## config.mk

```make
export PLATFORM = ihp-sg13g2
export DESIGN_NAME = pipe_hazard_ctrl
export DESIGN_NICKNAME = d
export VERILOG_FILES = /design/src/rtl/pipe_pkg.sv /design/src/rtl/hazard_detect.sv /design/src/rtl/pipe_hazard_ctrl.sv
export SDC_FILE = /design/constraint.sdc
export NUM_CORES = 1
export LEC_CHECK = 0
export BUFFER_PORTS_ARGS = -buffer_cell sg13g2_buf_4
export CORE_MARGIN = 25
export CORE_UTILIZATION = 35
export DETAILED_ROUTE_END_ITERATION = 10
export PLACE_DENSITY = 0.56
export SLEW_MARGIN = 40
export SYNTH_ARGS = -nofsm -noshare
export SYNTH_HDL_FRONTEND = slang
export SYNTH_SLANG_ARGS = --single-unit
export TNS_END_PERCENT = 20
```

## constraint.sdc

```tcl
create_clock -name clk -period 1.7 [get_ports clk]
set_input_delay 0.085 -clock clk [delete_from_list [all_inputs] [get_ports clk]]
set_output_delay 0.085 -clock clk [all_outputs]
set_load 0.01 [all_outputs]
```

## src/rtl/pipe_pkg.sv

```systemverilog
// Shared types for the pipeline hazard controller: FSM states and the
// per-stage {we, flush} control bundle.
package pipe_pkg;

   localparam int REG_ADDR_W_DEF = 5;

   typedef enum logic [1:0] {
      RUN      = 2'd0,
      MEM_WAIT = 2'd1,
      HALT     = 2'd2
   } fsm_t;

   typedef struct packed {
      logic we;
      logic flush;
   } stage_ctl_t;

   localparam stage_ctl_t STAGE_ADV    = '{we: 1'b1, flush: 1'b0};
   localparam stage_ctl_t STAGE_HOLD   = '{we: 1'b0, flush: 1'b0};
   localparam stage_ctl_t STAGE_BUBBLE = '{we: 1'b1, flush: 1'b1};

endpackage

```

## src/rtl/hazard_detect.sv

```systemverilog
// Load-use comparator: the load in EX targets a register the ID instruction reads.
module hazard_detect
   import pipe_pkg::*;
#(
   parameter int REG_ADDR_W = REG_ADDR_W_DEF
) (
   input  logic [REG_ADDR_W-1:0] id_rs,
   input  logic [REG_ADDR_W-1:0] id_rt,
   input  logic                  id_uses_rt,
   input  logic                  ex_memread,
   input  logic [REG_ADDR_W-1:0] ex_rt,
   output logic                  load_use
);

   // A load into r0 produces nothing to wait for.
   assign load_use = ex_memread && (ex_rt != '0) &&
                     ((ex_rt == id_rs) || (id_uses_rt && (ex_rt == id_rt)));

endmodule

```

## src/rtl/pipe_hazard_ctrl.sv

```systemverilog
// Pipeline sequencing controller: per-stage enables/flushes for load-use
// stalls, branch/jump squashes and variable-latency data-memory waits.
module pipe_hazard_ctrl
   import pipe_pkg::*;
#(
   parameter int REG_ADDR_W  = REG_ADDR_W_DEF,
   parameter int MEM_TIMEOUT = 16,
   parameter int CNT_W       = 16
) (
   input  logic                  clk,
   input  logic                  rst_n,
   input  logic [REG_ADDR_W-1:0] id_rs,
   input  logic [REG_ADDR_W-1:0] id_rt,
   input  logic                  id_uses_rt,
   input  logic                  ex_memread,
   input  logic [REG_ADDR_W-1:0] ex_rt,
   input  logic                  mem_branch,
   input  logic                  mem_zero,
   input  logic                  mem_jump,
   input  logic                  mem_access,
   input  logic                  dmem_ack,
   output logic                  pc_we,
   output logic                  pc_redirect,
   output logic                  ifid_we,
   output logic                  idex_we,
   output logic                  exmem_we,
   output logic                  ifid_flush,
   output logic                  idex_flush,
   output logic                  exmem_flush,
   output logic                  memwb_flush,
   output logic                  mem_err,
   output logic [CNT_W-1:0]      stall_count
);

   localparam int               WAIT_W    = $clog2(MEM_TIMEOUT + 1);
   localparam logic [WAIT_W-1:0] TIMEOUT_V = WAIT_W'(MEM_TIMEOUT);

   fsm_t              state_q, state_d;
   logic [WAIT_W-1:0] wait_q, wait_d;
   logic              mem_err_q, mem_err_d;
   logic [CNT_W-1:0]  stall_q, stall_d;
   logic              lu_blk_q, lu_blk_d;

   logic       load_use;
   logic       redirect;
   logic       mem_stall;
   logic       stall_cyc;
   logic       pc_we_c, pc_redirect_c, memwb_flush_c;
   stage_ctl_t ifid_c, idex_c, exmem_c;

   hazard_detect #(
      .REG_ADDR_W (REG_ADDR_W)
   ) u_hazard_detect (
      .id_rs      (id_rs),
      .id_rt      (id_rt),
      .id_uses_rt (id_uses_rt),
      .ex_memread (ex_memread),
      .ex_rt      (ex_rt),
      .load_use   (load_use)
   );

   assign redirect  = (mem_branch && mem_zero) || mem_jump;
   assign mem_stall = mem_access && !dmem_ack;

   always_comb begin
      state_d       = state_q;
      wait_d        = wait_q;
      mem_err_d     = mem_err_q;
      lu_blk_d      = 1'b0;
      stall_cyc     = 1'b0;
      pc_we_c       = 1'b1;
      pc_redirect_c = 1'b0;
      ifid_c        = STAGE_ADV;
      idex_c        = STAGE_ADV;
      exmem_c       = STAGE_ADV;
      memwb_flush_c = 1'b0;

      unique case (state_q)
         RUN: begin
            if (mem_stall) begin
               pc_we_c       = 1'b0;
               ifid_c        = STAGE_HOLD;
               idex_c        = STAGE_HOLD;
               exmem_c       = STAGE_HOLD;
               memwb_flush_c = 1'b1;
               stall_cyc     = 1'b1;
               wait_d        = WAIT_W'(1);
               state_d       = MEM_WAIT;
            end else if (!mem_access && redirect) begin
               pc_redirect_c = 1'b1;
               ifid_c        = STAGE_BUBBLE;
               idex_c        = STAGE_BUBBLE;
               exmem_c       = STAGE_BUBBLE;
            end else if (load_use && !lu_blk_q) begin
               // One bubble only: the stalled instruction must not re-trigger next cycle.
               pc_we_c   = 1'b0;
               ifid_c    = STAGE_HOLD;
               idex_c    = STAGE_BUBBLE;
               lu_blk_d  = 1'b1;
               stall_cyc = 1'b1;
            end
         end
         MEM_WAIT: begin
            if (dmem_ack) begin
               wait_d  = '0;
               state_d = RUN;
            end else begin
               pc_we_c       = 1'b0;
               ifid_c        = STAGE_HOLD;
               idex_c        = STAGE_HOLD;
               exmem_c       = STAGE_HOLD;
               memwb_flush_c = 1'b1;
               stall_cyc     = 1'b1;
               wait_d        = wait_q + 1'b1;
               if (wait_d == TIMEOUT_V) begin
                  mem_err_d = 1'b1;
                  state_d   = HALT;
               end
            end
         end
         HALT: begin
            pc_we_c   = 1'b0;
            ifid_c    = STAGE_HOLD;
            idex_c    = STAGE_HOLD;
            exmem_c   = STAGE_HOLD;
            stall_cyc = 1'b1;
         end
         default: state_d = RUN;
      endcase

      // Everything is squashed while reset is held.
      if (!rst_n) begin
         pc_we_c       = 1'b0;
         pc_redirect_c = 1'b0;
         ifid_c        = '{we: 1'b0, flush: 1'b1};
         idex_c        = '{we: 1'b0, flush: 1'b1};
         exmem_c       = '{we: 1'b0, flush: 1'b1};
         memwb_flush_c = 1'b1;
      end

      stall_d = stall_q;
      if (stall_cyc && (stall_q != '1)) stall_d = stall_q + 1'b1;
   end

   always_ff @(posedge clk) begin
      if (!rst_n) begin
         state_q   <= RUN;
         wait_q    <= '0;
         mem_err_q <= 1'b0;
         stall_q   <= '0;
         lu_blk_q  <= 1'b0;
      end else begin
         state_q   <= state_d;
         wait_q    <= wait_d;
         mem_err_q <= mem_err_d;
         stall_q   <= stall_d;
         lu_blk_q  <= lu_blk_d;
      end
   end

   assign pc_we       = pc_we_c;
   assign pc_redirect = pc_redirect_c;
   assign ifid_we     = ifid_c.we;
   assign idex_we     = idex_c.we;
   assign exmem_we    = exmem_c.we;
   assign ifid_flush  = ifid_c.flush;
   assign idex_flush  = idex_c.flush;
   assign exmem_flush = exmem_c.flush;
   assign memwb_flush = memwb_flush_c;
   assign mem_err     = mem_err_q;
   assign stall_count = stall_q;

endmodule

```

Word level (Yosys, flattened, before mapping)
Index checks and enable logic that the tools add are counted.
{"block": "classes", "n_bitwise": 4, "n_reduce_logical": 20, "mux": 40, "eq_ne": 8, "n_addsub": 2}
{"cell": "two-way mux 2 bit", "count": 12}
{"cell": "one-hot mux 2 bit (3 select lines)", "count": 4}
{"cell": "two-way mux 1 bit", "count": 18}
{"cell": "adder 16 x 1 -> 16 bit (second input constant)", "count": 1}
{"cell": "!= test 16 bit (second input constant)", "count": 1}
{"cell": "== test 5 bit", "count": 2}
{"cell": "two-way mux 5 bit", "count": 2}
{"cell": "one-hot mux 5 bit (2 select lines)", "count": 1}
{"cell": "logical AND 1 bit", "count": 8}
{"cell": "one-hot mux 1 bit (3 select lines)", "count": 2}
{"cell": "AND reduction 3 bit", "count": 2}
{"cell": "adder 5 x 1 -> 5 bit (second input constant)", "count": 1}
{"cell": "== test 5 bit (second input constant)", "count": 1}
{"cell": "nonzero test 5 bit", "count": 1}
{"cell": "NOT 1 bit", "count": 4}
{"cell": "logical NOT 1 bit", "count": 3}
{"cell": "!= test 3 bit (second input constant)", "count": 1}
{"cell": "OR reduction 3 bit", "count": 1}
{"cell": "== test 2 x 1 -> 1 bit (second input constant)", "count": 1}
{"cell": "== test 2 bit (second input constant)", "count": 1}
{"cell": "logical NOT 2 bit", "count": 1}
{"cell": "logical OR 1 bit", "count": 2}
{"cell": "!= test 2 bit (second input constant)", "count": 1}
{"cell": "one-hot mux 1 bit (2 select lines)", "count": 1}
{"cell": "other kinds (2)", "count": 2}
{"block": "totals", "elab_cells": 79, "inputBits": 24, "ff_bits": 25, "output_inout_bits": 26}

Logic depth before layout (Yosys ltp)
Gate-level depths: netlist of run 1.
{"block": "depth", "depth_word": 10, "mapped_depth": 8}

Cells and area by module
A second synthesis of run 1 with hierarchy kept.
{"block": "hier_totals", "cells_unflattened": 189, "area_unflattened_um2": 2857.6}
{"module": "pipe_hazard_ctrl", "seq_area_each_um2": 1224.7, "area_each_um2": 2629.0, "cells_per_inst": 172, "instances": 1}
{"module": "hazard_detect", "seq_area_each_um2": 0.0, "area_each_um2": 228.6, "cells_per_inst": 17, "instances": 1}

Least setup slack after synthesis of run 1
No wires, ideal clock.
{"block": "synth_timing", "kind": "reg-to-reg", "start": "register stall_q[2] (netlist: stall_count[2])", "end": "register stall_q[2] (netlist: stall_count[2])", "path_stages_with_launch": 8, "setup_time_ns": 0.122, "path_slack_ns": 0.384, "required_time_ns": 1.578, "arrival_ns": 1.194, "path_cell_list": "dfrbpq_1 -> and4_1 -> nand4_1 -> buf_4 -> nor3_2 -> nand4_1 -> nand4_1 -> mux2_1"}
{"block": "synth_between", "elab_chain_cells": 2, "elab_cells_between_ends": 3}
{"item": "start, declared", "line_no": "pipe_hazard_ctrl.sv:41", "rtl": "logic [CNT_W-1:0] stall_q, stall_d;"}
{"item": "start signal, assigned", "line_no": "pipe_hazard_ctrl.sv:156", "rtl": "stall_q <= stall_d;"}
{"item": "parallel branches: the longest is 2 deep, another holds adder 16 x 1 -> 16 bit"}
Several ways; the timed one is not identified.
A chain may end at the register's enable or synchronous reset.

Worst setup path in the final report of run 1
Same ends and word-level chain as after synthesis.

==> results of run 1 <==
through the flow:
stage,util (%),instances
after floorplan,-,222
after global placement,48.0,272
after detailed placement,48.0,272
after CTS,49.2,280
after global routing,49.5,283
final,49.5,283
synth_stat cells:
library cell,number,area (µm²)
nor4_1,4,43.5
and4_1,4,58.1
and3_1,1,12.7
xnor2_1,1,14.5
nor2b_1,3,27.2
a21oi_2,1,14.5
nor2b_2,1,12.7
nor4_2,1,21.8
or2_1,1,9.07
tiehi,1,7.26
dfrbpq_1,25,1220
nor3_1,10,90.7
nand4_1,7,76.2
a221oi_1,1,14.5
mux2_1,4,72.6
and2_1,8,72.6
o21ai_1,12,109
a21oi_1,18,163
nor3_2,1,16.3
nand3b_1,1,12.7
or4_1,1,14.5
inv_1,18,98.0
xor2_1,9,131
buf_4,1,14.5
nand2b_1,4,36.3
a22oi_1,1,10.8
nor2_1,19,138
nand3_1,13,118
a21o_1,9,114
buf_2,3,27.2
buf_1,6,43.5
nand2_1,9,65.3
repair_timing:
| item | in CTS | in global routing |
|---|---|---|
| endpoints found under the setup margin | 0 | 2 |
| setup buffers | 0 | 3 |
| hold buffers | 0 | 0 |
| gates resized for setup | 0 | 0 |
registers in the layout, indices dropped and copies added (netlist names):
signal and cells:
stall_count 16, wait_q 5, lu_blk_q 1, state_q 2, mem_err 1
layer usage:
layer	track usage (%)	share of wire (%)	wire, µm
Metal5	0	0	0
Metal4	0	1.3	86
Metal3	6.84	42	2690
Metal2	11.6	56	3590
how the worst max path moves through the flow:
stage	from	slack (ns)	endpoint	depth (start not counted)
global placement	ex_rt[0]	0.16	stall_count[6]	8
detailed placement	ex_rt[0]	0.17	stall_count[6]	8
floorplan	stall_count[2]	0.38	stall_count[2]	7
global route	stall_count[2]	0.01	stall_count[0]	6
finish	stall_count[2]	0.17	stall_count[2]	6
CTS	state_q[1]	0.16	stall_count[6]	7
cells by family (layout without fill, tap and decap cells):
group | after synthesis | count (layout) | synth area share (%)
AND/OR/NAND/NOR | 88 | 88 | 28.6
AO/OA/AOI/OAI | 42 | 42 | 14.8
flip-flops | 25 | 25 | 42.5
buffers and inverters | 28 | 89 | 6.35
XOR/XNOR | 10 | 10 | 5.03
multiplexers | 4 | 4 | 2.52
other | 1 | 25 | 0.252
layout by cell type, fill, tap and decap left out, types with 4 or more instances in the layout:
cell type  count
nand2_1        9
nor4_1         4
nand4_1        7
inv_1         21
nand2b_1       4
buf_1         11
nor3_1        10
and2_1         8
nor2_1        19
tiehi         25
and4_1         4
a21o_1         9
buf_4         55
xor2_1         9
dfrbpq_1      25
nand3_1       13
mux2_1         4
o21ai_1       12
a21oi_1       18
final cells by class:
type / instances / area [µm²] / share of cell area [%]
Clock inverter: 3 / 16.3 / 0.420
Clock buffer: 5 / 72.6 / 1.87
Timing Repair Buffer: 63 / 824 / 21.2
Tie cell: 25 / 181 / 4.67
Sequential cell: 25 / 1220 / 31.5
Multi-Input combinational cell: 144 / 1470 / 37.8
Inverter: 18 / 98.0 / 2.52
power by group through the flow:
| stage | combinational, mW | sequential [mW] | clock, mW |
|---|---|---|---|
| 2_1_floorplan | 0.0627 | 0.815 | 0 |
| 3_3_place_gp | 0.131 | 0.816 | 0 |
| 3_5_place_dp | 0.132 | 0.816 | 0 |
| 4_1_cts | 0.132 | 0.803 | 0.265 |
| 5_1_grt | 0.150 | 0.802 | 0.293 |
| 6_report | 0.135 | 0.804 | 0.254 |
worst max-delay path, delay by kind of cell, from the launching register on:
| family | cells | cell delay (ns) |
|---|---|---|
| mux | 1 | 0.17 |
| simple gates | 5 | 1.03 |
| flops | 1 | 0.23 |
==> key figures, run 1 <==
Run status
  • Status: finished clean

Drt
  • Vias per cell: 5.30
  • Post-route ant nets: 0
  • Final WL: 6370 µm
  • Residual DRC count: 0
  • Initial DRT Pass Iterations: 4
  • DR vias: 1500
  • Average wire per standard cell: 22.5 µm
  • DR iter-0 viols: 64

STA
  • Clk_skew: 0.00606 ns
  • Final Hold Viols: 0
  • WHS: 0.162 ns
  • Min Tclk post-route: 1.53 ns
  • Pins over their fanout limit: 0
  • Final Max Slew Viols: 0
  • Max Freq: 652 MHz
  • RSZ-0062 raised after global routing: no
  • Final period util: 90.2%
  • Final worst slack: 0.167 ns
  • Rel. slew slack: 87.2%
  • Worst Tran Pin Value: 0.321 ns
  • Final TNS setup: 0 ns
  • Setup violators final: 0

Floorplan
  • Die ar.: 19800 µm²
  • Tapcells: 0
  • Die height: 141 µm
  • Die width: 141 µm
  • Starting density of the core: 36.8%
  • IO Pins: 50
  • Placement row count: 23
  • Core area: 7850 µm²

Pwr
  • P per Cell Area: 307 nW/µm²
  • Gate power share: 11.3%
  • Total Power: 1.19 mW
  • Internal power: 983 µW
  • Sw Pwr: 210 µW
  • Leakage: 263 nW
  • Clock network power share: 21.3%
  • Sw frac: 17.6%
  • Peak supply drop: 3.03 mV
  • Reg power frac: 67.4%

Synthesis
  • Seq/Total Area, Yosys: 42.5%
  • Ys Warns: 1
  • Cells after synthesis: 198
  • Register bit total from synthesis: 25
  • Post-synthesis cell area: 2880 µm²
  • Post-synth cell types: 32
  • Syn avg cell area: 14.6 µm²

Setup path
  • Cell with the largest stage delay on the worst path: nand4_1
  • Crit path kind: reg -> reg
  • Max incr delay on CP: 0.28 ns
  • Worst EP required: 1.78 ns
  • CP arrival: 1.62 ns
  • CP Launch Type: register
  • Crit-path cells: and4_1 -> nand4_1 -> nor3_2 -> nand4_1 -> nand4_1 -> mux2_1
  • FF-to-FF path depth: 6
  • Reg2reg start: stall_count[2]
  • Most frequent CP cell: nand4_1
  • Worst Path Max Fanout: 5
  • RR Endpoint: stall_count[2]
  • CP endpoint kind: register
  • R2R Setup Slk: 0.17 ns

GRT
  • First-pass GRT wire length: 9910 µm
  • Largest net degree at the start of global routing: 9
  • Total GRT Usage: 4.47%
  • Total grt overflow: 0
  • Vias in the first global route: 1532
  • Initial antenna violation count: 0

Clock tree
  • Cts bufs inserted: 5
  • Worst skew pair latency: 0.20 ns
  • Worst-path clk slew: 0.05 ns
  • Clk root buf: buf_4
  • Clk sinks: 25
  • H-tree Lvls: 2
  • Clock buffer depth: 2
  • CTS tree: built

Placed design
  • Final Wtd Congestion: 0.554
  • Port Buffers: 49
  • Detailed placement HPWL: 5340 µm
  • Setup WS pre-CTS: 0.173 ns
  • Area after DPL: 3770 µm²

Min path
  • Min-delay src: dmem_ack
  • Hold WC Path Type: in -> reg
  • Worst Hold Path EP: wait_q[3]
  • WHS Path Cells: 4

Cells and area
  • P&R area growth vs syn: 34.7%
  • Final nets: 306
  • ANT cells: 0
  • Fin area: 3890 µm²
  • Fillers: 488
  • Share of post-route cells with drive strength above 1: 21.6%

Run
  • Max Cap Violations: 0
Power figures use the tool's default switching activity.
==> run 2: changes to the inputs <==
--- a/config.mk
+++ b/config.mk
@@ -6,10 +6,13 @@
 export NUM_CORES = 1
 export LEC_CHECK = 0
 export BUFFER_PORTS_ARGS = -buffer_cell sg13g2_buf_4
+export CELL_PAD_IN_SITES_DETAIL_PLACEMENT = 1
+export CELL_PAD_IN_SITES_GLOBAL_PLACEMENT = 2
 export CORE_MARGIN = 25
-export CORE_UTILIZATION = 35
+export CORE_UTILIZATION = 33
 export DETAILED_ROUTE_END_ITERATION = 10
-export PLACE_DENSITY = 0.56
+export GPL_TIMING_DRIVEN = 0
+export PLACE_DENSITY = 0.81
 export SLEW_MARGIN = 40
 export SYNTH_ARGS = -nofsm -noshare
 export SYNTH_HDL_FRONTEND = slang
==> constraint.sdc (replaced) <==
create_clock -name clk -period 1.7 [get_ports clk]
set_input_delay 0.085 -clock clk [delete_from_list [all_inputs] [get_ports clk]]
set_output_delay 0.085 -clock clk [all_outputs]
set_load 0.005 [all_outputs]
==> key figures, run 2 (synthesis gave the netlist of run 1 again) <==
Setup path
  • Worst EP required: 1.76 ns
  • CP arrival: 1.59 ns
  • Crit path kind: reg -> reg
  • CP Launch Type: register
  • CP endpoint kind: register
  • Worst Path Max Fanout: 8

Clock tree
  • Setup repair bufs after CTS: 0
  • Clk sinks: 25
  • H-tree Lvls: 2
  • Worst-path clk slew: 0.05 ns
  • Cts bufs inserted: 5
  • CTS tree: built
  • Worst skew pair latency: 0.20 ns
  • Clock buffer depth: 2
  • Clk root buf: buf_4
  • Hold-fix buffers, CTS: 0

Placed design
  • Inst Count DP: 277
  • Port Buffers: 49
  • Final Wtd Congestion: 0.510
  • Detailed placement HPWL: 5890 µm

Cells and area
  • Multi-input logic area: 1470 µm²
  • Max reg flops: 16
  • Finished Layout Cells: 285
  • P&R area growth vs syn: 35.5%
  • Share of post-route cells with drive strength above 1: 22.8%
  • Final nets: 308
  • Most common cell after layout, fill and taps aside: buf_4
  • Reg area: 1220 µm²
  • ANT cells: 0
  • Most frequent cells in the layout: buf_4 (55), dfrbpq_1 (25), tiehi (25)
  • Fillers: 626

STA
  • Worst Tran Pin Value: 0.357 ns
  • Pins over their fanout limit: 0
  • Final Hold Viols: 0
  • RSZ-0062 raised after global routing: no
  • Setup violators final: 0
  • Rel. slew slack: 85.8%
  • WHS: 0.157 ns
  • Clk_skew: 0.00300 ns
  • Final period util: 90.1%
  • Min Tclk post-route: 1.53 ns
  • Max Freq: 653 MHz
  • Final Max Slew Viols: 0

Run status
  • Status: finished clean

Floorplan
  • Die height: 144 µm
  • Die width: 144 µm
  • Starting density of the core: 34.3%
  • Tapcells: 0
  • Core area: 8400 µm²
  • Die ar.: 20600 µm²
  • Placement row count: 24
  • IO Pins: 50

Drt
  • DR iter-0 viols: 69
  • Final WL: 6980 µm
  • Residual DRC count: 0
  • Average wire per standard cell: 24.5 µm
  • Initial DRT Pass Iterations: 5
  • DR vias: 1528
  • Post-route ant nets: 0
  • Vias per cell: 5.36

Pwr
  • Leakage: 272 nW
  • P per Cell Area: 306 nW/µm²
  • Peak supply drop: 1.21 mV

GRT
  • Metal3 usage: 7.09%
  • Grt peak-use layer: Metal2
  • Initial antenna violation count: 0
  • Largest net degree at the start of global routing: 9
  • Vias in the first global route: 1672
  • GR Util Metal4: 0%
  • Metal2 Use GR: 13.0%
  • Total grt overflow: 0
  • First-pass GRT wire length: 11000 µm
  • Total GRT Usage: 4.85%

Min path
  • Hold WC Path Type: in -> reg

Run
  • Max Cap Violations: 0
## run 2: changes by cell type in the layout (fill, tap and decap cells not counted)
cell / before / now
buf_2: 2 / 5
buf_1: 11 / 10
nor2b_1: 3 / 2
nor2b_2: 1 / 2
## run 2: layer usage
metal	wire length, µm	up-vias
Metal5	0	-
Metal4	23	0
Metal3	2780	6
Metal2	4180	673
Metal1	-	849
## run 2: cell type report
type,instances,share of cell area (%)
flip-flops and latches,25,31.3
plain buffers,10,2.18
multi-input cells,144,37.7
inverters,18,2.51
clock inverters,3,0.418
tie cells,25,4.64
repair buffers,55,19.4
clock buffers,5,1.86
## run 2: per-stage QoR
stage | setup WS, ns | instance area, µm² | utilization (%) | power, mW | TNS [ns]
2_1_floorplan | 0.408 | 3060 | - | 0.875 | 0
3_3_place_gp | 0.173 | 3770 | 44.9 | 0.947 | 0
3_5_place_dp | -0.0333 | 3810 | 45.4 | 0.953 | -0.0333
4_1_cts | 0.00584 | 3910 | 46.5 | 1.21 | 0
5_1_grt | 0.000832 | 3910 | 46.5 | 1.25 | 0
6_report | 0.168 | 3910 | 46.5 | 1.20 | 0
## run 2: path summary, 6_finish.rpt
check	start	to	cells past startpoint	slack [ns]
worst min-delay path	dmem_ack	wait_q[3]	4	0.16
worst max register to register	state_q[1]	stall_count[14]	10	0.17
worst max-delay path	state_q[1]	stall_count[14]	10	0.17
worst min register to register	wait_q[3]	wait_q[3]	2	0.32
## run 2: critical path: stages (launching register included)
cell and delay, ns:
dfrbpq_1 0.25, nor2_1 0.15, nor2b_2 0.18, nor2_1 0.07
o21ai_1 0.05, buf_2 0.10, buf_2 0.12, buf_2 0.11
buf_2 0.14, nand3_1 0.10, a221oi_1 0.15
## run 2: power by group
| part | total, mW | switching, mW | internal (mW) |
|---|---|---|---|
| sequential | 0.804 | 0.00506 | 0.799 |
| combinational | 0.137 | 0.0659 | 0.0707 |
| clock | 0.256 | 0.141 | 0.114 |
| total | 1.20 | 0.212 | 0.984 |
## run 2: repair_timing
item                                    CTS  global route
endpoints found under the setup margin    1            10
cloned                                    0             0
resized for setup                         1             2
endpoints found under the hold margin     0             0
==> run 3: changes to the inputs <==
--- a/config.mk
+++ b/config.mk
@@ -8,6 +8,7 @@
 export BUFFER_PORTS_ARGS = -buffer_cell sg13g2_buf_4
 export CELL_PAD_IN_SITES_DETAIL_PLACEMENT = 1
 export CELL_PAD_IN_SITES_GLOBAL_PLACEMENT = 2
+export CORE_ASPECT_RATIO = 0.75
 export CORE_MARGIN = 25
 export CORE_UTILIZATION = 33
 export DETAILED_ROUTE_END_ITERATION = 10
==> key figures, run 3 (synthesis gave the netlist of run 1 again) <==
STA
  • Setup violators final: 0
  • Final Hold Viols: 0
  • Worst Tran Pin Value: 0.385 ns
  • Max Freq: 649 MHz
  • WHS: 0.160 ns
  • Clk_skew: 0.00395 ns
  • Rel. slew slack: 84.7%
  • Min Tclk post-route: 1.54 ns
  • Final period util: 90.6%
  • Final Max Slew Viols: 0
  • Pins over their fanout limit: 0
  • RSZ-0062 raised after global routing: no

Setup path
  • Most frequent CP cell: buf_2
  • Worst path depth: 10
  • CP top delay family: simple AND/OR/NAND/NOR gates
  • Max incr delay on CP: 0.24 ns
  • CP Launch Type: register
  • Worst EP required: 1.76 ns
  • Cell with the largest stage delay on the worst path: dfrbpq_1
  • Crit path kind: reg -> reg
  • CP arrival: 1.60 ns
  • Crit-path cells: nor2_1 -> nor2b_2 -> nor2_1 -> o21ai_1 -> buf_2 -> buf_2 -> buf_2 -> buf_2 -> nand3_1 -> a221oi_1
  • FF-to-FF path depth: 10
  • Worst Path Max Fanout: 8
  • CP endpoint kind: register
  • Crit path buffers/inverters: 4

Drt
  • Post-route ant nets: 0
  • Initial DRT Pass Iterations: 4
  • DR iter-0 viols: 65
  • Residual DRC count: 0
  • Final WL: 7030 µm
  • DR vias: 1520
  • Average wire per standard cell: 24.7 µm
  • Vias per cell: 5.33

Clock tree
  • Worst skew pair latency: 0.19 ns
  • Hold-fix buffers, CTS: 0
  • Cts bufs inserted: 5
  • Worst-path clk slew: 0.05 ns
  • Setup repair bufs after CTS: 0
  • CTS tree: built
  • Clock buffer depth: 2
  • Clk sinks: 25
  • H-tree Lvls: 2
  • Clk root buf: buf_4

Placed design
  • Detailed placement HPWL: 5870 µm
  • Port Buffers: 49
  • Inst Count DP: 277
  • Final Wtd Congestion: 0.475

Floorplan
  • Core area: 8530 µm²
  • Die width: 158 µm
  • Starting density of the core: 33.8%
  • IO Pins: 50
  • Die height: 131 µm
  • Die ar.: 20700 µm²
  • Placement row count: 21
  • Tapcells: 0

Pwr
  • Leakage: 282 nW
  • Total Power: 1.19 mW
  • P per Cell Area: 304 nW/µm²
  • Peak supply drop: 3.10 mV

Cells and area
  • Final nets: 308
  • Most common cell after layout, fill and taps aside: buf_4
  • P&R area growth vs syn: 35.6%
  • Most frequent cells in the layout: buf_4 (55), dfrbpq_1 (25), tiehi (25)
  • ANT cells: 0
  • Share of post-route cells with drive strength above 1: 23.2%
  • Max reg flops: 16
  • Finished Layout Cells: 285
  • Fillers: 621

Min path
  • WHS Path Cells: 4
  • Hold WC Path Type: in -> reg

Run status
  • Status: finished clean

GRT
  • Total GRT Usage: 4.69%
  • Vias in the first global route: 1680
  • First-pass GRT wire length: 11000 µm
  • Initial antenna violation count: 0
  • Total grt overflow: 0
  • Largest net degree at the start of global routing: 9

Run
  • Max Cap Violations: 0
[run 3: changes by cell type in the layout (fill, tap and decap cells not counted)]
cell,change
buf_2,+1
buf_1,-1
[run 3: routing by layer]
layer	wire length (µm)	vias to the layer above	GRT usage (%)	share of wire, %
Metal1	-	848	-	-
Metal2	3860	659	11.4	55
Metal3	3100	13	7.70	44
Metal4	71	0	0	1.0
Metal5	0	-	0	0
[run 3: cell type report]
class | count | area [µm²] | share of cell area (%)
multi-input combinational | 144 | 1470 | 37.7
sequential | 25 | 1220 | 31.3
timing repair buffer | 55 | 760 | 19.4
tie | 25 | 181 | 4.64
inverter | 18 | 98.0 | 2.50
buffer | 10 | 85.3 | 2.18
clock buffer | 5 | 72.6 | 1.86
clock inverter | 3 | 16.3 | 0.417
[run 3: worst register-to-register path, delay by kind of cell (launching register included)]
| family | cells | stage delay [ns] |
|---|---|---|
| buffers and inverters | 4 | 0.46 |
| and+or+nand+nor | 4 | 0.50 |
| AOI/OAI and AO/OA | 2 | 0.20 |
| DFF | 1 | 0.24 |
[run 3: path summary, 6_finish.rpt]
check | startpoint | endpoint | slack [ns]
setup / recovery | state_q[1] | stall_count[14] | 0.16
hold / removal | dmem_ack | wait_q[3] | 0.16
setup reg to reg | state_q[1] | stall_count[14] | 0.16
hold reg to reg | wait_q[3] | wait_q[3] | 0.33
[run 3: power by group]
part | internal [mW] | switching [mW]
Sequential | 0.800 | 0.00521
Clock | 0.114 | 0.133
Combinational | 0.0711 | 0.0655
Total | 0.985 | 0.204
[run 3: metrics by stage]
stage	setup slack, ns	util (%)	instance area, µm²	setup TNS, ns
6_report	0.160	45.8	3910	0
2_1_floorplan	0.408	-	3060	0
3_5_place_dp	-0.0342	44.7	3810	-0.0342
4_1_cts	0.00463	45.8	3910	0
5_1_grt	0.0187	45.8	3910	0
3_3_place_gp	0.168	44.2	3770	0
[run 3: timing repair]
item / CTS / global route
cloned: 0 / 0
resized for setup: 1 / 3
setup endpoints to repair: 1 / 11
pin swaps: 0 / 3
